[src/rtl/rs_stream_sec_decoder_pkg.sv]
// Shared types and GF(2^W) arithmetic helpers for the streaming single-symbol-error RS decoder.
package rs_stream_pkg;

    localparam int GF_MAXW = 16;

    typedef enum logic [2:0] {
        COLLECT,
        MUL,
        INV,
        FIN,
        EMIT
    } state_e;

    typedef enum logic [1:0] {
        ST_NONE   = 2'b00,
        ST_CORR   = 2'b01,
        ST_UNCORR = 2'b10
    } status_e;

    // Operands are right-aligned in GF_MAXW bits; w selects the live field width.
    function automatic logic [GF_MAXW-1:0] gf_mul(input logic [GF_MAXW-1:0] a,
                                                  input logic [GF_MAXW-1:0] b,
                                                  input int                 w,
                                                  input logic [GF_MAXW:0]   poly);
        logic [GF_MAXW:0] p;
        logic [GF_MAXW:0] topBit;
        p      = '0;
        topBit = (GF_MAXW+1)'(1) << w;
        for (int i = GF_MAXW - 1; i >= 0; i--) begin
            if (i < w) begin
                p = p << 1;
                if ((p & topBit) != '0) p = p ^ poly;
                if (b[i]) p = p ^ {1'b0, a};
            end
        end
        return p[GF_MAXW-1:0];
    endfunction

    function automatic logic [GF_MAXW-1:0] alpha_inv(input logic [GF_MAXW:0] poly);
        return poly[GF_MAXW:1];
    endfunction

endpackage

[src/rtl/rs_stream_sec_decoder_if.sv]
// Symbol stream in/out bundle of the RS decoder; master is the deframer/sink side, slave the decoder.
interface rs_stream_sec_decoder_if #(parameter int W = 8) ();
    import rs_stream_pkg::*;

    logic          in_valid;
    logic          in_ready;
    logic [W-1:0]  in_data;
    logic          out_valid;
    logic          out_ready;
    logic [W-1:0]  out_data;
    logic          out_last;
    status_e       out_status;

    modport master (
        output in_valid, in_data, out_ready,
        input  in_ready, out_valid, out_data, out_last, out_status
    );

    modport slave (
        input  in_valid, in_data, out_ready,
        output in_ready, out_valid, out_data, out_last, out_status
    );

endinterface

[src/rtl/rs_stream_sec_decoder_inv.sv]
// Iterative GF(2^W) inverter: P^(2^W-2) built from W-1 squarings, one per cycle; inv(0)=0.
module rs_gf_inverter
    import rs_stream_pkg::*;
#(
    parameter int             W         = 8,
    parameter logic [W:0]     PRIM_POLY = 'h11D
) (
    input  logic         clk,
    input  logic         reset,
    input  logic         start_i,
    input  logic [W-1:0] p_i,
    output logic         busy_o,
    output logic         done_o,
    output logic [W-1:0] inv_o
);

    localparam int CNTW = $clog2(W) + 1;
    localparam logic [GF_MAXW:0] POLY = (GF_MAXW+1)'(PRIM_POLY);

    function automatic logic [W-1:0] mul(input logic [W-1:0] a, input logic [W-1:0] b);
        return W'(gf_mul(GF_MAXW'(a), GF_MAXW'(b), W, POLY));
    endfunction

    logic [W-1:0]    t_q, acc_q;
    logic [CNTW-1:0] cnt_q;
    logic            busy_q;
    logic            step;
    logic [W-1:0]    tCur, accCur, sq, accNext;
    logic [CNTW-1:0] cntCur;

    // The start cycle already performs the first iteration straight from p_i.
    always_comb begin
        step    = start_i | busy_q;
        tCur    = busy_q ? t_q : p_i;
        accCur  = busy_q ? acc_q : W'(1);
        cntCur  = busy_q ? cnt_q : '0;
        sq      = mul(tCur, tCur);
        accNext = mul(accCur, sq);
        done_o  = step & (cntCur == CNTW'(W - 2));
    end

    always_ff @(posedge clk) begin
        if (reset) begin
            t_q    <= '0;
            acc_q  <= '0;
            cnt_q  <= '0;
            busy_q <= 1'b0;
        end else if (step) begin
            t_q    <= sq;
            acc_q  <= accNext;
            cnt_q  <= cntCur + CNTW'(1);
            busy_q <= ~done_o;
        end
    end

    assign busy_o = busy_q;
    assign inv_o  = acc_q;

endmodule

[src/rtl/rs_stream_sec_decoder.sv]
// Streaming RS(N) single-symbol-error corrector: collect + syndromes, solve X1/Y1, replay corrected word.
module rs_stream_sec_decoder
    import rs_stream_pkg::*;
#(
    parameter int                    SYMBOL_WIDTH = 8,
    parameter int                    N            = 18,
    parameter logic [SYMBOL_WIDTH:0] PRIM_POLY    = 'h11D
) (
    input  logic                  clk,
    input  logic                  reset,
    rs_stream_sec_decoder_if.slave io
);

    localparam int W  = SYMBOL_WIDTH;
    localparam int CW = $clog2(N) + 1;
    localparam int AW = $clog2(N);
    localparam logic [GF_MAXW:0] POLY   = (GF_MAXW+1)'(PRIM_POLY);
    localparam logic [W-1:0]     ALPHA  = W'(2);
    localparam logic [W-1:0]     ALPHA2 = W'(gf_mul(GF_MAXW'(2), GF_MAXW'(2), W, POLY));
    localparam logic [W-1:0]     AINV   = W'(alpha_inv(POLY));

    if (N <= 2 || N > (1 << SYMBOL_WIDTH) - 1) begin : g_bad_n
        $error("rs_stream_sec_decoder: N must satisfy 2 < N <= 2^W-1");
    end

    function automatic logic [W-1:0] mul(input logic [W-1:0] a, input logic [W-1:0] b);
        return W'(gf_mul(GF_MAXW'(a), GF_MAXW'(b), W, POLY));
    endfunction

    state_e       state_q, state_d;
    logic [CW-1:0] k_q, k_d, rd_q, rd_d;
    logic [W-1:0] s1_q, s1_d, s2_q, s2_d, q_q, q_d, p_q, p_d;
    logic [W-1:0] x1_q, x1_d, y1_q, y1_d;
    logic         nz_q, nz_d, zz_q, zz_d, hitSeen_q, hitSeen_d;
    logic [W-1:0] wbuf_q [N];

    logic         inFire, hit, isLast, inReadyO, outValidO;
    logic         invStart, invBusy, invDone;
    logic [W-1:0] invVal;
    status_e      statusO;

    rs_gf_inverter #(.W(W), .PRIM_POLY(PRIM_POLY)) u_inv (
        .clk     (clk),
        .reset   (reset),
        .start_i (invStart),
        .p_i     (p_q),
        .busy_o  (invBusy),
        .done_o  (invDone),
        .inv_o   (invVal)
    );

    assign inFire   = (state_q == COLLECT) & io.in_valid;
    assign invStart = (state_q == INV) & ~invBusy;
    assign hit      = nz_q & (q_q == x1_q);
    assign isLast   = (rd_q == CW'(N - 1));

    always_comb begin
        state_d   = state_q;
        k_d       = k_q;
        rd_d      = rd_q;
        s1_d      = s1_q;
        s2_d      = s2_q;
        q_d       = q_q;
        p_d       = p_q;
        x1_d      = x1_q;
        y1_d      = y1_q;
        nz_d      = nz_q;
        zz_d      = zz_q;
        hitSeen_d = hitSeen_q;
        inReadyO  = 1'b0;
        outValidO = 1'b0;
        statusO   = ST_NONE;
        case (state_q)
            COLLECT: begin
                inReadyO = 1'b1;
                if (io.in_valid) begin
                    k_d  = k_q + CW'(1);
                    s1_d = mul(s1_q, ALPHA) ^ io.in_data;
                    s2_d = mul(s2_q, ALPHA2) ^ io.in_data;
                    q_d  = (k_q == '0) ? W'(1) : mul(q_q, ALPHA);
                    if (k_q == CW'(N - 1)) state_d = MUL;
                end
            end
            MUL: begin
                p_d     = mul(s1_q, s2_q);
                state_d = INV;
            end
            INV: begin
                if (invDone) state_d = FIN;
            end
            FIN: begin
                // X1 = S2/S1 and Y1 = S1^2/S2, both via the single shared 1/(S1*S2).
                x1_d    = mul(mul(s2_q, s2_q), invVal);
                y1_d    = mul(mul(mul(s1_q, s1_q), s1_q), invVal);
                nz_d    = (s1_q != '0) & (s2_q != '0);
                zz_d    = (s1_q == '0) & (s2_q == '0);
                state_d = EMIT;
            end
            EMIT: begin
                outValidO = 1'b1;
                if (isLast) begin
                    if (zz_q)                          statusO = ST_NONE;
                    else if (nz_q & (hitSeen_q | hit)) statusO = ST_CORR;
                    else                               statusO = ST_UNCORR;
                end
                if (io.out_ready) begin
                    rd_d      = rd_q + CW'(1);
                    q_d       = mul(q_q, AINV);
                    hitSeen_d = hitSeen_q | hit;
                    if (isLast) begin
                        state_d   = COLLECT;
                        k_d       = '0;
                        rd_d      = '0;
                        hitSeen_d = 1'b0;
                        s1_d      = '0;
                        s2_d      = '0;
                    end
                end
            end
            default: state_d = COLLECT;
        endcase
    end

    always_ff @(posedge clk) begin
        if (reset) begin
            state_q   <= COLLECT;
            k_q       <= '0;
            rd_q      <= '0;
            s1_q      <= '0;
            s2_q      <= '0;
            q_q       <= '0;
            p_q       <= '0;
            x1_q      <= '0;
            y1_q      <= '0;
            nz_q      <= 1'b0;
            zz_q      <= 1'b0;
            hitSeen_q <= 1'b0;
        end else begin
            state_q   <= state_d;
            k_q       <= k_d;
            rd_q      <= rd_d;
            s1_q      <= s1_d;
            s2_q      <= s2_d;
            q_q       <= q_d;
            p_q       <= p_d;
            x1_q      <= x1_d;
            y1_q      <= y1_d;
            nz_q      <= nz_d;
            zz_q      <= zz_d;
            hitSeen_q <= hitSeen_d;
        end
    end

    always_ff @(posedge clk) begin
        if (!reset && inFire) wbuf_q[k_q[AW-1:0]] <= io.in_data;
    end

    assign io.in_ready   = inReadyO;
    assign io.out_valid  = outValidO;
    assign io.out_data   = wbuf_q[rd_q[AW-1:0]] ^ (hit ? y1_q : '0);
    assign io.out_last   = outValidO & isLast;
    assign io.out_status = statusO;

endmodule
[src/flat_wrapper.sv]
// flat-port wrapper written by rule: the top's interface ports become plain ports
module rs_stream_sec_decoder_flat import rs_stream_pkg::*;
#(
    parameter int                    SYMBOL_WIDTH = 8,
    parameter int                    N            = 18,
    parameter logic [SYMBOL_WIDTH:0] PRIM_POLY    = 'h11D
)
  (clk, reset, io_in_valid, io_in_data, io_out_ready, io_in_ready, io_out_valid, io_out_data, io_out_last, io_out_status);
  rs_stream_sec_decoder_if io_i ();
  input  logic clk;
  input  logic reset;
  input wire logic [$bits(io_i.in_valid)-1:0] io_in_valid;
  input wire logic [$bits(io_i.in_data)-1:0] io_in_data;
  input wire logic [$bits(io_i.out_ready)-1:0] io_out_ready;
  output wire logic [$bits(io_i.in_ready)-1:0] io_in_ready;
  output wire logic [$bits(io_i.out_valid)-1:0] io_out_valid;
  output wire logic [$bits(io_i.out_data)-1:0] io_out_data;
  output wire logic [$bits(io_i.out_last)-1:0] io_out_last;
  output wire logic [$bits(io_i.out_status)-1:0] io_out_status;
  assign io_i.in_valid = io_in_valid;
  assign io_i.in_data = io_in_data;
  assign io_i.out_ready = io_out_ready;
  assign io_in_ready = io_i.in_ready;
  assign io_out_valid = io_i.out_valid;
  assign io_out_data = io_i.out_data;
  assign io_out_last = io_i.out_last;
  assign io_out_status = io_i.out_status;
  rs_stream_sec_decoder #(.SYMBOL_WIDTH(SYMBOL_WIDTH), .N(N), .PRIM_POLY(PRIM_POLY)) u_core (.clk(clk), .reset(reset), .io(io_i));
endmodule
[config.mk]
export PLATFORM = asap7
export DESIGN_NAME = rs_stream_sec_decoder_flat
export DESIGN_NICKNAME = d
export VERILOG_FILES = /design/src/rtl/rs_stream_sec_decoder_pkg.sv /design/src/rtl/rs_stream_sec_decoder_if.sv /design/src/rtl/rs_stream_sec_decoder_inv.sv /design/src/rtl/rs_stream_sec_decoder.sv /design/src/flat_wrapper.sv
export SDC_FILE = /design/constraint.sdc
export NUM_CORES = 1
export LEC_CHECK = 0
export ABC_AREA = 1
export BUFFER_PORTS_ARGS = -buffer_cell BUFx2_ASAP7_75t_R
export CELL_PAD_IN_SITES_DETAIL_PLACEMENT = 2
export CELL_PAD_IN_SITES_GLOBAL_PLACEMENT = 2
export CORE_MARGIN = 2.5
export CORE_UTILIZATION = 43
export CORNER = BC
export DETAILED_ROUTE_END_ITERATION = 12
export PLACE_DENSITY = 0.8
export SYNTH_ARGS = -nofsm -noshare
export SYNTH_HDL_FRONTEND = slang
export SYNTH_SLANG_ARGS = --single-unit
export TNS_END_PERCENT = 5
[constraint.sdc]
# times in ps, capacitances in fF
create_clock -name clk -period 530 [get_ports clk]
set_clock_uncertainty 20 [all_clocks]
set_input_delay 106 -clock clk [delete_from_list [all_inputs] [get_ports clk]]
set_output_delay 106 -clock clk [all_outputs]
set_load 1 [all_outputs]
[asap7_excerpts/config.mk]
# Excerpt of asap7/config.mk
# A value set with ?= is a default, which the design's own settings replace.
export DONT_USE_CELLS          = *x1p*_ASAP7* *xp*_ASAP7*
export DONT_USE_CELLS          += SDF* ICG*
export IO_PLACER_H             ?= M4
export IO_PLACER_V             ?= M5
export MIN_ROUTING_LAYER       ?= M2
export MIN_CLK_ROUTING_LAYER   ?= M4
export MAX_ROUTING_LAYER       ?= M7
[asap7_excerpts/tech.lef]
# Excerpt of asap7/lef/asap7_tech_1x_201209.lef
LAYER M2
  TYPE ROUTING ;
  DIRECTION HORIZONTAL ;
  WIDTH 0.018 ;
  PITCH 0.045 0.036 ;
END M2
LAYER M3
  TYPE ROUTING ;
  DIRECTION VERTICAL ;
  PITCH 0.036 ;
  WIDTH 0.018 ;
END M3
LAYER M4
  TYPE ROUTING ;
  DIRECTION HORIZONTAL ;
  PITCH 0.048 ;
  WIDTH 0.024 ;
END M4
LAYER M5
  TYPE ROUTING ;
  DIRECTION VERTICAL ;
  PITCH 0.048 ;
  WIDTH 0.024 ;
END M5
LAYER M6
  TYPE ROUTING ;
  DIRECTION HORIZONTAL ;
  PITCH 0.064 ;
  WIDTH 0.032 ;
END M6
LAYER M7
  TYPE ROUTING ;
  DIRECTION VERTICAL ;
  PITCH 0.064 ;
  WIDTH 0.032 ;
  TYPE ROUTING ;
  DIRECTION VERTICAL ;
END M7
# Excerpt of asap7/lef/asap7sc7p5t_28_R_1x_220121a.lef
SITE asap7sc7p5t
  CLASS CORE ;
  SIZE 0.054 BY 0.270 ;
END asap7sc7p5t
[asap7_excerpts/setRC.tcl]
# Excerpt of asap7/setRC.tcl
# Resistance in kohm and capacitance in fF, per um of wire. Final timing uses extracted values instead.
set_layer_rc -layer M2 -resistance 4.62311E-02 -capacitance 1.84542E-01
set_layer_rc -layer M3 -resistance 3.63251E-02 -capacitance 1.53955E-01
set_layer_rc -layer M4 -resistance 2.03083E-02 -capacitance 1.89434E-01
set_layer_rc -layer M5 -resistance 1.93005E-02 -capacitance 1.71593E-01
set_layer_rc -layer M6 -resistance 1.18619E-02 -capacitance 1.76146E-01
set_layer_rc -layer M7 -resistance 1.25311E-02 -capacitance 1.47030E-01
set_wire_rc -signal -resistance 3.23151E-02 -capacitance 1.73323E-01
set_wire_rc -clock -resistance 5.13971E-02 -capacitance 1.44549E-01
[asap7_excerpts/cells.lib]
/* An excerpt, not the whole library; the values are those that the flow read. It holds, for a
   selection of cell families, the type with the most total area after synthesis of the first run.
   It also covers part of the worst setup path after synthesis of the first run. Some of that path's
   arcs have their delay table, in full. Where several tables fit an arc's edges, the slowest sets
   its delay; tables that set no delay on this path are left out. Further tables are examples, with
   their first few index points only. Units and nominal conditions, the same in each file, are given
   once. Everything else is left out. */
/* asap7/lib/NLDM/asap7sc7p5t_AO_RVT_FF_nldm_211120.lib.gz */
library (asap7sc7p5t_AO_RVT_FF_nldm_211120) {
  delay_model : table_lookup;
  capacitive_load_unit (1,ff);
  leakage_power_unit : "1pW";
  time_unit : "1ps";
  voltage_unit : "1V";
  nom_temperature : 0;
  nom_voltage : 0.77;
  operating_conditions (PVT_0P77V_0C) {
    process : 1;
    temperature : 0;
    voltage : 0.77;
  }
  lu_table_template (delay_template_7x7_x1) {
    variable_1 : input_net_transition;
    variable_2 : total_output_net_capacitance;
  }
  cell (AOI21x1_ASAP7_75t_R) {
    area : 0.11664;
    pin (Y) {
      direction : output;
      function : "(!A1 * !B) + (!A2 * !B)";
      timing () {
        related_pin : "A2";
        timing_sense : negative_unate;
        timing_type : combinational;
        cell_fall (delay_template_7x7_x1) {
          index_1 ("5, 10, 20, 40, 80, 160, 320");
          index_2 ("0.36, 0.72, 1.44, 2.88, 5.76, 11.52, 23.04");
          values ( \
            "5.28739, 6.04325, 7.53782, 10.4532, 16.2292, 27.7124, 50.6482", \
            "6.09042, 6.92913, 8.51255, 11.4528, 17.2284, 28.7081, 51.6415", \
            "7.27869, 8.257, 10.0469, 13.3079, 19.2672, 30.7599, 53.7138", \
            "8.80713, 10.0276, 12.2812, 16.0728, 22.8223, 34.6304, 57.8211", \
            "10.6259, 12.1806, 15.0858, 19.9442, 28.0086, 41.7777, 65.9898", \
            "12.4408, 14.5163, 18.3379, 24.6605, 35.0639, 52.0002, 79.5006", \
            "13.6855, 16.3585, 21.3921, 29.8121, 43.5337, 65.3478, 99.3846" \
          );
        }
      }
    }
    pin (A1) {
      direction : input;
      capacitance : 1.23979;
    }
    pin (A2) {
      direction : input;
      capacitance : 1.08977;
    }
    pin (B) {
      direction : input;
      capacitance : 1.24162;
    }
  }
}
/* asap7/lib/NLDM/asap7sc7p5t_OA_RVT_FF_nldm_211120.lib.gz */
library (asap7sc7p5t_OA_RVT_FF_nldm_211120) {
  cell (OA21x2_ASAP7_75t_R) {
    area : 0.10206;
    leakage_power () {
      value : 118.393;
    }
    pin (Y) {
      direction : output;
      function : "(A1 * B) + (A2 * B)";
    }
    pin (A1) {
      direction : input;
      capacitance : 0.618357;
    }
    pin (A2) {
      direction : input;
      capacitance : 0.64849;
    }
    pin (B) {
      direction : input;
      capacitance : 0.636321;
    }
  }
}
/* asap7/lib/NLDM/asap7sc7p5t_SIMPLE_RVT_FF_nldm_211120.lib.gz */
library (asap7sc7p5t_SIMPLE_RVT_FF_nldm_250407) {
  lu_table_template (delay_template_7x7) {
    variable_1 : input_net_transition;
    variable_2 : total_output_net_capacitance;
  }
  cell (NAND2x1_ASAP7_75t_R) {
    area : 0.08748;
    cell_leakage_power : 73.0228;
    leakage_power () {
      value : 73.0228;
    }
    pin (Y) {
      direction : output;
      function : "(!A) + (!B)";
    }
    pin (A) {
      direction : input;
      capacitance : 1.07898;
    }
    pin (B) {
      direction : input;
      capacitance : 1.08055;
    }
  }
  cell (NOR2x1_ASAP7_75t_R) {
    area : 0.08748;
    cell_leakage_power : 45.8729;
    leakage_power () {
      value : 45.8729;
    }
    pin (Y) {
      direction : output;
      function : "(!A * !B)";
    }
    pin (A) {
      direction : input;
      capacitance : 1.08944;
    }
    pin (B) {
      direction : input;
      capacitance : 1.10419;
    }
  }
  cell (XOR2x1_ASAP7_75t_R) {
    area : 0.17496;
    pin (Y) {
      direction : output;
      function : "(A * !B) + (!A * B)";
      timing () {
        related_pin : "A";
        timing_sense : positive_unate;
        timing_type : combinational;
        when : "!B";
        cell_fall (delay_template_7x7) {
          index_1 ("5, 10, 20, 40, 80, 160, 320");
          index_2 ("0.72, 1.44, 2.88, 5.76, 11.52, 23.04, 46.08");
          values ( \
            "16.1267, 17.5596, 19.9396, 23.9679, 31.1231, 44.6831, 71.4163", \
            "17.2522, 18.6806, 21.0694, 25.1057, 32.2795, 45.8402, 72.5861", \
            "19.4802, 20.9008, 23.2876, 27.3363, 34.5146, 48.0771, 74.8143", \
            "22.9489, 24.433, 26.9139, 31.0648, 38.3392, 51.9429, 78.6809", \
            "28.2014, 29.7965, 32.4246, 36.6977, 44.0674, 57.7378, 84.5439", \
            "36.2951, 37.966, 40.7512, 45.2843, 52.8795, 66.7042, 93.5257", \
            "48.7997, 50.6698, 53.7476, 58.6312, 66.5726, 80.6784, 107.528" \
          );
        }
      }
    }
    pin (A) {
      direction : input;
      capacitance : 1.70045;
    }
    pin (B) {
      direction : input;
      capacitance : 1.69692;
    }
  }
  cell (XOR2x2_ASAP7_75t_R) {
    area : 0.16038;
    cell_leakage_power : 157.72;
    leakage_power () {
      value : 157.72;
    }
    pin (Y) {
      direction : output;
      function : "(A * !B) + (!A * B)";
    }
    pin (A) {
      direction : input;
      capacitance : 0.995826;
    }
    pin (B) {
      direction : input;
      capacitance : 1.08174;
    }
  }
}
/* asap7/lib/NLDM/asap7sc7p5t_SEQ_RVT_FF_nldm_220123.lib */
library (asap7sc7p5t_SEQ_RVT_FF_nldm_220123) {
  power_lut_template (passive_power_template_7x1) {
    variable_1 : input_transition_time;
  }
  cell (DFFHQNx1_ASAP7_75t_R) {
    area : 0.2916;
    leakage_power () {
      value : 150.698;
    }
    pin (QN) {
      direction : output;
      function : "IQN";
    }
    pin (CLK) {
      direction : input;
      capacitance : 0.52201;
      internal_power () {
        when : "(!D * !QN)";
        fall_power (passive_power_template_7x1) {
          index_1 ("5, 10");
          values ( \
            "0.729938, 0.724046" \
          );
        }
      }
    }
    pin (D) {
      direction : input;
      capacitance : 0.62135;
    }
    ff (IQN,IQNN) {
      clocked_on : "CLK";
      next_state : "!D";
    }
  }
}
== Use of the excerpt's cells after synthesis of the first run ==
{| class="wikitable"
|+ Instances and area
! cell !! number !! area of all instances (µm²)
|-
| DFFHQNx1 || 236 || 68.818
|-
| XOR2x2 || 288 || 46.189
|-
| NAND2x1 || 370 || 32.368
|-
| OA21x2 || 218 || 22.249
|-
| NOR2x1 || 233 || 20.383
|-
| AOI21x1 || 107 || 12.480
|-
| XOR2x1 || 12 || 2.100
|-
| types not in the excerpt (29) || 915 || 87.582
|-
| all cells || 2379 || 292.169
|}

== Worst setup path after synthesis of the first run, arc by arc ==
No wires, ideal clock.

* Path type: flip-flop to flip-flop
* Launch clock arrival: 0.0 ps

{| class="wikitable"
|+ Arcs
! cell !! pins !! transitions !! input transition (ps) !! load (fF) !! cell delay (ps)
|-
| DFFHQNx1 || CLK -> QN || rise -> rise || 0.0 || 4.75 || 46.9
|-
| XOR2x2 || B -> Y || rise -> rise || 36.3 || 11.04 || 46.4
|-
| XOR2x1 || A -> Y || rise -> rise || 36.9 || 2.01 || 23.1
|-
| AOI21x1 || A2 -> Y || rise -> fall || 22.0 || 2.10 || 11.8
|-
| XOR2x2 || A -> Y || fall -> rise || 17.9 || 8.69 || 38.2
|-
| AOI21x1 || A2 -> Y || rise -> fall || 30.0 || 5.02 || 19.4
|-
| AOI21x1 || A2 -> Y || fall -> rise || 29.1 || 5.76 || 26.2
|-
| NOR2x2 || A -> Y || rise -> fall || 40.6 || 2.16 || 15.4
|-
| XOR2x2 || B -> Y || fall -> rise || 16.8 || 4.34 || 32.3
|-
| XOR2x2 || B -> Y || rise -> rise || 17.5 || 11.08 || 42.1
|-
| NOR2x2 || B -> Y || rise -> fall || 36.8 || 1.00 || 9.9
|-
| XOR2x2 || A -> Y || fall -> rise || 11.0 || 3.37 || 28.6
|-
| XOR2x1 || A -> Y || rise -> rise || 14.6 || 2.76 || 21.1
|-
| XNOR2x1 || B -> Y || rise -> rise || 22.7 || 3.22 || 21.8
|-
| XOR2x2 || A -> Y || rise -> fall || 28.1 || 3.45 || 29.1
|-
| XOR2x1 || A -> Y || fall -> fall || 13.7 || 1.69 || 19.9
|-
| XOR2x1 || A -> Y || fall -> fall || 13.4 || 1.09 || 18.7
|-
| AOI21x1 || A2 -> Y || fall -> rise || 11.3 || 0.62 || 8.7
|}

* Arrival time: 459.6 ps
* Data required time: 495.3 ps
* Slack: 35.7 ps

==> metrics.md, run 1 <==
| Metric | Value |
|---|---|
| R2R Path Start | `u_core.s1_q[6]` |
| Crit. End Element | `flip-flop` |
| All-layer global routing usage | `0.0855` |
| Leak | `around 220 nW` |
| PD cells | `roughly 8300 nW/um^2` |
| Hold path depth | `2` |
| CP max FO | `8` |
| Critical Path RT | `roughly 560 ps` |
| WS Path Type | `flip-flop to flip-flop` |
| Maximum Capacitance Violations | `0` |
| Initial drt markers | `300` |
| Reg2reg end | `u_core.y1_q[6]` |
| Status | `complete, no violations` |
| Ports | `25` |
| CP startpoint kind | `flip-flop` |
| YS warnings | `1` |
| Syn Area/Cell | `roughly 0.12 um^2` |
| CTS tree | `done` |
| Area leader, netlist | `DFFHQNx1` |
| Reg2Reg Depth | `20` |
| Total number of vias | `about 20k` |
| Vias in the first global route | `~19k` |
| RSZ-0062 raised after global routing | `true` |
| DRC | `0` |
| Worst-path clk slew | `between 10 and 15 ps` |
| GPL Wtd Cong | `between 0.5 and 0.6` |
| WL/cell | `approximately 2.7 um` |
| Place WS | `~11 ps` |
| Die Ht | `around 31 um` |
| Routed wire length | `a little over 7 mm` |
| HP Start | `u_core.wbuf_q[7][5]` |
| Post-route ant nets | `0` |
| Die width | `~31 um` |
| Worst Tran Pin Value | `188 ps` |
| Hold Crit Endpoint | `u_core.wbuf_q[7][5]` |
| Top FF cell, synth | `DFFHQNx1` |
| Seq cells post-synth | `between 200 and 250` |
| ANT cells | `0` |
| Pin count of the biggest net entering global routing | `between 70 and 80` |
| Post-synthesis cell count | `2,379` |
| Fin Hold WS | `24.9 ps` |
| Tmin final | `approximately 520 ps` |
| Worst hold path type | `flip-flop to flip-flop` |
| FP Rows | `95` |
| Dpl hpwl | `5.33 mm` |
| Clock latency on the worst-skew pair | `around 65 ps` |
| Final setup viols | `0` |
| Final Util | `0.456` |
| Total core area | `around 670 um^2` |
| Synthesized Nets | `around 2.4k` |
| Cell variety after synth | `36` |
| First-pass GRT wire length | `10.7 mm` |
| Synth top area share | `0.236` |
| CTS Root Cell | `BUFx8` |
| CTS Sinks | `236` |
| Port Buffers | `24` |
| Hold_buf cts | `0` |
| Share of cells above drive strength 1 | `0.367` |
| Maximum achievable frequency | `around 1.9 GHz` |
| Final Cycle Share | `0.975` |
| Vias per cell | `around 7.6` |
| Post-synthesis sequential area ratio | `0.236` |
| Synth Cell Area | `292 um^2` |
| Layout area overhead | `4.30%` |
| Clk buf depth | `3` |
| Crit path DAT | `approximately 550 ps` |
| Internal reg-to-reg setup slack | `between 10 and 15 ps` |
| Detailed Routing Iterations Pass 1 | `4` |
| Total CTS buffers | `15` |
| CTS H-tree lvls | `1` |
| Peak supply drop | `~0.0034 V` |
| Initial Util | `0.438` |
| Final Net Count | `around 2.4k` |
| Top cells by area, synth | `DFFHQNx1, XOR2x2, NAND2x1, OA21x2, NOR2x1` |
| Total global routing overflow | `0` |
| Final Hold Vio Count | `0` |
| Final worst setup slack | `about 13 ps` |
| Die area | `approximately 970 um^2` |
| Slew Viols, Final | `0` |
| Slew HR | `0.413` |
| Synth async-reset ratio | `0` |
cells in the final DEF, fill, tap and decap left out, types with 92 or more instances in the layout:
master,count
XNOR2x2,96
OA21x2,218
AO21x1,231
AOI21x1,107
NAND2x1,364
DFFHQNx1,233
OAI21x1,92
NOR2x1,231
INVx1,129
XOR2x2,288
through the flow:
step	instances	setup TNS, ps	power (mW)	cell area (um^2)
3_3_place_gp	2569	0	1.94	296
6_report	2608	0	2.54	305
3_5_place_dp	2569	0	1.95	296
2_1_floorplan	2379	0	1.78	292
4_1_cts	2593	0	2.51	303
5_1_grt	2608	-6.70	2.61	305
registers in the layout, indices dropped and copies added (netlist names), 3 cells and up, named ones only:
register and flops:
u_core.k_q 6, u_core.p_q 8, u_core.q_q 8, u_core.rd_q 6, u_core.s1_q 8, u_core.s2_q 8, u_core.state_q 3, u_core.u_inv.cnt_q 4
u_core.u_inv.inv_o 8, u_core.u_inv.t_q 8, u_core.wbuf_q 144, u_core.x1_q 8, u_core.y1_q 8
cells by family after synthesis:
kind of cell / share of synthesized area
XOR/XNOR: 0.219
buffers and inverters: 0.0536
AO/OA/AOI/OAI: 0.243
AND/OR/NAND/NOR: 0.249
flip-flops: 0.236
adder cells (fa/ha/maj): 0.000449
critical path: stages (launching register included):
cell      delay, ps
DFFHQNx2         49
BUFx4f           23
XNOR2x2          36
NOR2x2           14
OAI21x1          15
NAND2x2          16
NAND2x2           9
INVx1            10
OAI21x1           9
NAND2x1          16
XOR2x2           38
XOR2x2           34
XOR2x2           37
NOR2x2           10
XOR2x2           29
XOR2x1           22
XNOR2x1          23
XOR2x2           32
XOR2x1           21
XOR2x1           19
AOI21x1           9
worst max-delay path by stage:
stage	from	endpoint	slack (ps)
final	u_core.s1_q[6]	u_core.y1_q[6]	13
after global routing	u_core.s1_q[6]	u_core.y1_q[2]	-3
after CTS	u_core.s1_q[4]	u_core.y1_q[6]	9
after detailed placement	u_core.s1_q[4]	u_core.y1_q[2]	11
after global placement	u_core.s1_q[4]	u_core.y1_q[2]	20
after floorplan	u_core.s1_q[6]	u_core.y1_q[6]	36
repair_timing:
action                                  CTS  global route
resized for setup                         0            14
setup buffers                             0            15
endpoints found under the setup margin    0             6
layer usage:
layer | track usage | vias to the layer above | wire, um
M7 | 0 | - | 0
M2 | 0.213 | 11600 | 3150
M5 | 0.00826 | 0 | 85
M1 | - | 7675 | -
M4 | 0.00876 | 44 | 296
M6 | 0 | 0 | 0
M3 | 0.179 | 546 | 3500
final cells by class:
cell class	instances	area, um^2
inverters	137	6.11
clock inverters	2	0.423
repair buffers	94	8.25
flip-flops and latches	236	68.9
multi-input cells	1879	208
clock buffers	22	5.98
well taps	238	6.94
fillers	4245	363
power by group:
part	total [mW]	internal, mW	switching (mW)	leakage [nW]
registers	0.777	0.737	0.0395	33.6
logic	1.19	0.537	0.650	183
clock network	0.571	0.320	0.251	6.09
synth_stat cells (3+ instances only):
master,count
NAND2x1,370
XOR2x2,288
DFFHQNx1,236
NOR2x1,233
AO21x1,231
OA21x2,218
INVx1,130
BUFx2,115
AOI21x1,107
XNOR2x2,96
OAI21x1,92
AND2x2,74
AND3x1,50
OA211x2,27
NAND3x1,19
NAND2x2,14
XOR2x1,12
AO221x1,10
BUFx3,9
NOR2x2,8
INVx2,7
AND5x1,5
OR2x2,5
AND4x1,4
AOI211x1,3
NOR3x1,3
Note: power is estimated with default switching activity, not from simulation.
==> run 2, diff against run 1 <==
--- a/config.mk
+++ b/config.mk
@@ -9,6 +9,7 @@
 export BUFFER_PORTS_ARGS = -buffer_cell BUFx2_ASAP7_75t_R
 export CELL_PAD_IN_SITES_DETAIL_PLACEMENT = 2
 export CELL_PAD_IN_SITES_GLOBAL_PLACEMENT = 2
+export CORE_ASPECT_RATIO = 0.5
 export CORE_MARGIN = 2.5
 export CORE_UTILIZATION = 43
 export CORNER = BC
==> run 2 against run 1 <==
  * Largest power group unchanged
  * Sequential cell count is the same
  * Final area shrank 1.0%
  * Clock power is essentially flat
  * Non-clock buffer count shrank 10
==> metrics.md, run 2 (synthesis results as in run 1) <==
| Metric | Value |
|---|---|
| M2 WL | `3.10 mm (-1.5%)` |
| Buf/Inv on CP | `1 (-1)` |
| Final Cycle Share | `0.978 (+0.00269)` |
| Hold path depth | `2 (unchanged)` |
| WS Path Type | `flip-flop to flip-flop` |
| M3 wire length | `3.56 mm (+1.5%)` |
| Status | `complete, no violations` |
| HP Start | `u_core.wbuf_q[15][7]` |
| Largest register FFs | `144 (unchanged)` |
| Post-route ant nets | `0 (unchanged)` |
| Pin count of the biggest net entering global routing | `73 (unchanged)` |
| Total CTS buffers | `14 (-1)` |
| Critical Path RT | `562 ps (+2 ps)` |
| CTS Root Cell | `BUFx8` |
| Crit path max-delay family | `XOR/XNOR gates` |
| Leak | `222 nW (-0.44%)` |
| DRC | `0 (unchanged)` |
| Slew HR | `0.445 (+0.0314)` |
| Finished Layout Cells | `2,528 (-3.1%)` |
| Slew Viols, Final | `0 (unchanged)` |
| Tmin final | `518 ps (+1.43 ps)` |
| Highest-delay cell along the critical path | `DFFHQNx1` |
| ANT cells | `0 (unchanged)` |
| CTS tree | `done` |
| Share of cells above drive strength 1 | `0.362 (-0.00522)` |
| Dpl hpwl | `5.13 mm (-3.8%)` |
| Die area | `981 um^2 (+1.6%)` |
| Clk buf depth | `3 (unchanged)` |
| R2R Path Start | `u_core.s1_q[6]` |
| Commonest non-fill, non-tap cell in the layout | `NAND2x1` |
| CP peak stage delay | `44 ps (-6 ps)` |
| Maximum Capacitance Violations | `0 (unchanged)` |
| Dpl cells | `2,487 (-3.2%)` |
| Ports | `25 (unchanged)` |
| CP startpoint kind | `flip-flop` |
| Peak supply drop | `0.00286 V (-17%)` |
| Reg2reg end | `u_core.y1_q[6]` |
| Crit path DAT | `550 ps (+4 ps)` |
| Clock latency on the worst-skew pair | `64 ps (about the same)` |
| Final Net Count | `2,364 (-0.46%)` |
| Crit. End Element | `flip-flop` |
| Levels on crit path | `18 (-10%)` |
| FF+latch area | `68.8 um^2 (about the same)` |
| Initial Util | `0.439 (+0.00156)` |
| Final Hold Vio Count | `0 (unchanged)` |
| Fill cells | `4,306 (+1.4%)` |
| Port Buffers | `24 (unchanged)` |
| Die Ht | `23.4 um (-25%)` |
| Multi-input logic area | `208 um^2 (-0.17%)` |
| PD cells | `8370 nW/um^2 (+0.58%)` |
| Most frequent cells in the layout | `NAND2x1, XOR2x2, DFFHQNx1` |
| Worst-path clk slew | `16 ps (about the same)` |
| WL/cell | `2.80 um (+3.9%)` |
| Layout area overhead | `3.21%` |
| Initial drt markers | `295 (-1.7%)` |
| Total Power | `2.52 mW (-0.46%)` |
| Worst hold path type | `flip-flop to flip-flop` |
| RSZ-0062 raised after global routing | `true` |
| Die width | `41.9 um (+35%)` |
| Detailed Routing Iterations Pass 1 | `4 (unchanged)` |
| Vias in the first global route | `18.9k (-1.9%)` |
| Maximum achievable frequency | `1.93 GHz (-0.28%)` |
| Final setup viols | `0 (unchanged)` |
| All-layer global routing usage | `0.0840 (-0.00150)` |
| Uppermost layer routed | `M5` |
| Vias per cell | `7.83 (+3.0%)` |
| CP max FO | `21 (+13)` |
| Crit path cell chain | `BUFx10 > XOR2x1 > AND2x2 > AOI21x1 > XOR2x2 > AOI21x1 > AOI21x1 > NOR2x2 > XOR2x2 > XOR2x2 > NOR2x2 > XOR2x2 > XOR2x1 > XNOR2x1 > XOR2x2 > XOR2x1 > XOR2x1 > AOI21x1` |
| Routed wire length | `7.09 mm (+0.67%)` |
| Post-Route Setup TNS | `0 ps (unchanged)` |
| FP Rows | `67 (-29%)` |
| CTS H-tree lvls | `1 (unchanged)` |
| Reg2Reg Depth | `18 (-10%)` |
| Final Util | `0.453 (-0.00313)` |
| M4 WL | `305 um (+3.0%)` |
| Worst Tran Pin Value | `178 ps (-10.1 ps)` |
| Internal reg-to-reg setup slack | `12 ps (about the same)` |
| GPL Wtd Cong | `0.565 (+1.0%)` |
| Hold Crit Endpoint | `u_core.wbuf_q[15][7]` |
| Most used cell along the critical path | `XOR2x2` |
| Hold_buf cts | `0 (unchanged)` |
| Total core area | `665 um^2 (-0.36%)` |
| Total global routing overflow | `0 (unchanged)` |
| Total number of vias | `19.8k (-0.18%)` |
| CTS Sinks | `236 (unchanged)` |
| Fin Hold WS | `24.9 ps (-0.0140 ps)` |
| First-pass GRT wire length | `10.7 mm (about the same)` |
run 2: worst max path at each step:
stage	from	to	slack (ps)
floorplan	u_core.s1_q[6]	u_core.y1_q[6]	36
global placement	u_core.s1_q[6]	u_core.y1_q[2]	16
detailed placement	u_core.s1_q[4]	u_core.y1_q[2]	6
CTS	u_core.s1_q[4]	u_core.y1_q[2]	7
global route	u_core.s1_q[6]	u_core.y1_q[6]	-1
finish	u_core.s1_q[6]	u_core.y1_q[6]	12
run 2: through the flow:
| stage | setup WS (ps) | area, um^2 |
|---|---|---|
| after floorplan | 35.7 | 292 |
| after global placement | 15.6 | 293 |
| after detailed placement | 6.01 | 293 |
| after CTS | 7.35 | 300 |
| after global routing | -1.14 | 302 |
| final | 11.6 | 302 |
run 2: routing by layer:
metal / global-route usage / vias to the layer above
M7: 0 / -
M6: 0 / 0
M5: 0.0102 / 0
M4: 0.00921 / 62
M3: 0.178 / 569
M2: 0.204 / 11500
M1: - / 7655
run 2: cell type report:
cell class	instances	share of cell area
clock buffers	21	0.0194
clock inverters	3	0.00155
inverters	137	0.0204
multi-input cells	1879	0.689
flip-flops and latches	236	0.228
well taps	168	0.0162
repair buffers	84	0.0250
run 2: timing repair:
item                       in CTS  in global routing
setup buffers                   0                 17
setup endpoints to repair       0                  7
resized for setup               0                  6
run 2: worst min-delay path, stage by stage, from the launching register on:
cell and delay (ps):
DFFHQNx1 39, NAND2x1 7, OA21x2 11
run 2: report_power, final:
part           switching [mW]  internal, mW  leakage [nW]
Sequential             0.0378         0.736          33.5
Combinational           0.640         0.538           182
Clock                   0.256         0.316          6.02
==> run 3, diff against run 2 <==
--- a/config.mk
+++ b/config.mk
@@ -5,7 +5,7 @@
 export SDC_FILE = /design/constraint.sdc
 export NUM_CORES = 1
 export LEC_CHECK = 0
-export ABC_AREA = 1
+export ABC_AREA = 0
 export BUFFER_PORTS_ARGS = -buffer_cell BUFx2_ASAP7_75t_R
 export CELL_PAD_IN_SITES_DETAIL_PLACEMENT = 2
 export CELL_PAD_IN_SITES_GLOBAL_PLACEMENT = 2
==> run 3 against run 2 <==
  * Final area shrank 8.9%
  * Via count shrank 6.7%
  * Global-route usage shrank 0.29 points
  * Sequential share of layout area grew 2.2 points
  * Worst setup slack gained 31 ps
  * Total power shrank 22%
  * Non-clock buffer count shrank 15
  * Wire length shrank 9.8%
  * Largest power group is now registers
  * Die area shrank 5.7%
  * Sequential power grew 1%
  * Critical path depth shrank 7
==> metrics.md, run 3 <==
| Metric | Value |
|---|---|
| Status | `complete, no violations` |
| Largest register FFs | `144 (unchanged)` |
| Die Ht | `22.8 um (-2.7%)` |
| Worst Tran Pin Value | `195 ps (+17.7 ps)` |
| Synth top area share | `0.253 (+0.0173)` |
| Final setup viols | `0 (unchanged)` |
| Post-route ant nets | `0 (unchanged)` |
| Post-synthesis cell count | `2,205 (-7.3%)` |
| Pin count of the biggest net entering global routing | `72 (-1.4%)` |
| Crit. End Element | `primary output` |
| Top cells by area, synth | `DFFHQNx1, XNOR2x2, NOR2x1, AO21x1, OA211x2` |
| YS warnings | `1 (unchanged)` |
| CTS H-tree lvls | `1 (unchanged)` |
| CTS tree | `done` |
| Ports | `25 (unchanged)` |
| FF+latch area | `68.8 um^2 (unchanged)` |
| CP peak stage delay | `74 ps (+30 ps)` |
| CP max FO | `32 (+52%)` |
| DP Area | `269 um^2 (-8.3%)` |
| Clock latency on the worst-skew pair | `67 ps (+2 ps)` |
| Worst hold path type | `flip-flop to flip-flop` |
| Total Power | `1.97 mW (-22%)` |
| Maximum Capacitance Violations | `0 (unchanged)` |
| Final Hold Vio Count | `0 (unchanged)` |
| Total CTS buffers | `14 (unchanged)` |
| Clk buf depth | `3 (unchanged)` |
| Fill cells | `3,960 (-8.0%)` |
| Most used cell along the critical path | `OA21x2` |
| Count leader, synth | `XNOR2x2` |
| Maximum achievable frequency | `2.05 GHz (+6.4%)` |
| Finished Layout Cells | `2,278 (-9.9%)` |
| Most frequent cells in the layout | `XNOR2x2, NOR2x1, DFFHQNx1` |
| WL/cell | `2.81 um (+0.14%)` |
| CP startpoint kind | `flip-flop` |
| Critical Path RT | `404 ps (-158 ps)` |
| Final Cell Area | `275 um^2 (-8.9%)` |
| Cell variety after synth | `45 (+25%)` |
| Hold_buf cts | `0 (unchanged)` |
| Largest family of logic cells by synthesized area | `simple AND/OR/NAND/NOR gates` |
| Synthesized Nets | `2,217 (-7.3%)` |
| Crit path DAT | `361 ps (-189 ps)` |
| Tmin final | `487 ps (-31.4 ps)` |
| Synth async-reset ratio | `0 (unchanged)` |
| Post-Route Setup TNS | `0 ps (unchanged)` |
| Crit path cell chain | `BUFx3 > AND2x2 > AO21x1 > OA21x2 > OA21x2 > INVx1 > AND3x1 > OAI21x1 > OA21x2 > XNOR2x2 > BUFx2` |
| Post-synthesis compound-gate area fraction | `0.196 (-0.0470)` |
| Die area | `925 um^2 (-5.7%)` |
| Worst-path clk slew | `17 ps (about the same)` |
| Multi-input logic area | `184 um^2 (-11%)` |
| Synth cell count leaders | `XNOR2x2, NOR2x1, DFFHQNx1` |
| FP Rows | `65 (-3.0%)` |
| CTS Root Cell | `BUFx8` |
| Detailed Routing Iterations Pass 1 | `4 (unchanged)` |
| Post-synthesis sequential area ratio | `0.253 (+0.0173)` |
| Share of cells above drive strength 1 | `0.381 (+0.0192)` |
| Adder-Cell Fraction of Synth Area | `0.000482 (+0.0000330)` |
| Total core area | `624 um^2 (-6.3%)` |
| RSZ-0062 raised after global routing | `false` |
| Dpl cells | `2,254 (-9.4%)` |
| HP Start | `u_core.wbuf_q[3][2]` |
| Layout area overhead | `0.970%` |
| Final Net Count | `2,119 (-10%)` |
| Peak supply drop | `0.00259 V (-9.3%)` |
| All-layer global routing usage | `0.0810 (-0.00293)` |
| Initial Util | `0.436 (-0.00272)` |
| Slew HR | `0.390 (-0.0553)` |
| GPL Wtd Cong | `0.563 (-0.35%)` |
| Total global routing overflow | `0 (unchanged)` |
| Initial drt markers | `379 (+28%)` |
| Syn Area/Cell | `0.123 um^2 (+0.51%)` |
| PD cells | `7180 nW/um^2 (-14%)` |
| Buf/Inv on CP | `3 (+2)` |
| Commonest non-fill, non-tap cell in the layout | `XNOR2x2` |
| CTS Sinks | `236 (unchanged)` |
| WS Path Type | `flip-flop to primary output` |
| Seq cells post-synth | `236 (unchanged)` |
| Total number of vias | `18.5k (-6.7%)` |
| Fin Hold WS | `25.6 ps (+0.682 ps)` |
| Simple-gate area share of the yosys netlist | `0.260 (+0.0117)` |
| Vias per cell | `8.10 (+3.5%)` |
| R2R Path Start | `u_core.s1_q[6]` |
| Port Buffers | `24 (unchanged)` |
| Crit path max-delay family | `flip-flops` |
| Post-CTS Repair Setup Buffers | `0 (unchanged)` |
| Synth Cell Area | `272 um^2 (-6.8%)` |
| Leak | `200 nW (-9.9%)` |
| Routed wire length | `6.39 mm (-9.8%)` |
| Final Cycle Share | `0.919 (-0.0592)` |
| DRC | `0 (unchanged)` |
| XOR/XNOR Fraction of Synth Area | `0.221 (+0.00196)` |
| Die width | `40.6 um (-3.1%)` |
| Top FF cell, synth | `DFFHQNx1` |
| Highest-delay cell along the critical path | `DFFHQNx2` |
| Dpl hpwl | `4.36 mm (-15%)` |
| Area leader, netlist | `DFFHQNx1` |
| Vias in the first global route | `17.3k (-8.5%)` |
| First-pass GRT wire length | `9.71 mm (-9.6%)` |
| Slew Viols, Final | `0 (unchanged)` |
| ANT cells | `0 (unchanged)` |
| # resized after CTS | `0 (unchanged)` |
[run 3: tightest hold or removal path, stage by stage, from the launching register on]
cell and delay [ps]:
DFFHQNx1 39, NAND2x1 7, OA21x2 11
[run 3: logic make-up after synthesis]
group                      count (synthesis)
xor gates and xnor gates                 372
adders and majority gates                  1
buffers and inverters                    295
DFF                                      236
and+or+nand+nor                          791
AOI/OAI and AO/OA                        510
[run 3: per-stage QoR]
step	utilization	setup slack [ps]
after global placement	0.431	52.6
after CTS	0.441	38.2
after detailed placement	0.431	48.6
after floorplan	-	95.0
after global routing	0.441	29.4
final	0.441	43.0
[run 3: worst paths after layout]
path	end	slack, ps	cells past startpoint
min reg2reg	u_core.wbuf_q[3][2]	26	2
min	u_core.wbuf_q[3][2]	26	2
max	io_out_data[2]	43	11
max reg2reg	u_core.y1_q[2]	48	15
[run 3: per-layer routing]
metal  vias to the layer above  GRT usage  wire, um
M1                        7059          -         -
M2                       10800      0.196      2850
M3                         542      0.173      3180
M4                          63    0.00980       273
M5                           0    0.00803        91
M6                           0          0         0
M7                           -          0         0
[run 3: power breakdown]
part / internal, mW / total [mW] / switching [mW]
sequential: 0.737 / 0.782 / 0.0452
clock: 0.279 / 0.534 / 0.256
combinational: 0.344 / 0.658 / 0.313
total: 1.36 / 1.97 / 0.614
[run 3: layout make-up]
cell class,count,area share
repair buffers,69,0.0222
inverters,112,0.0179
multi-input cells,1674,0.671
clock inverters,3,0.00191
well taps,163,0.0173
clock buffers,21,0.0192
flip-flops and latches,236,0.250
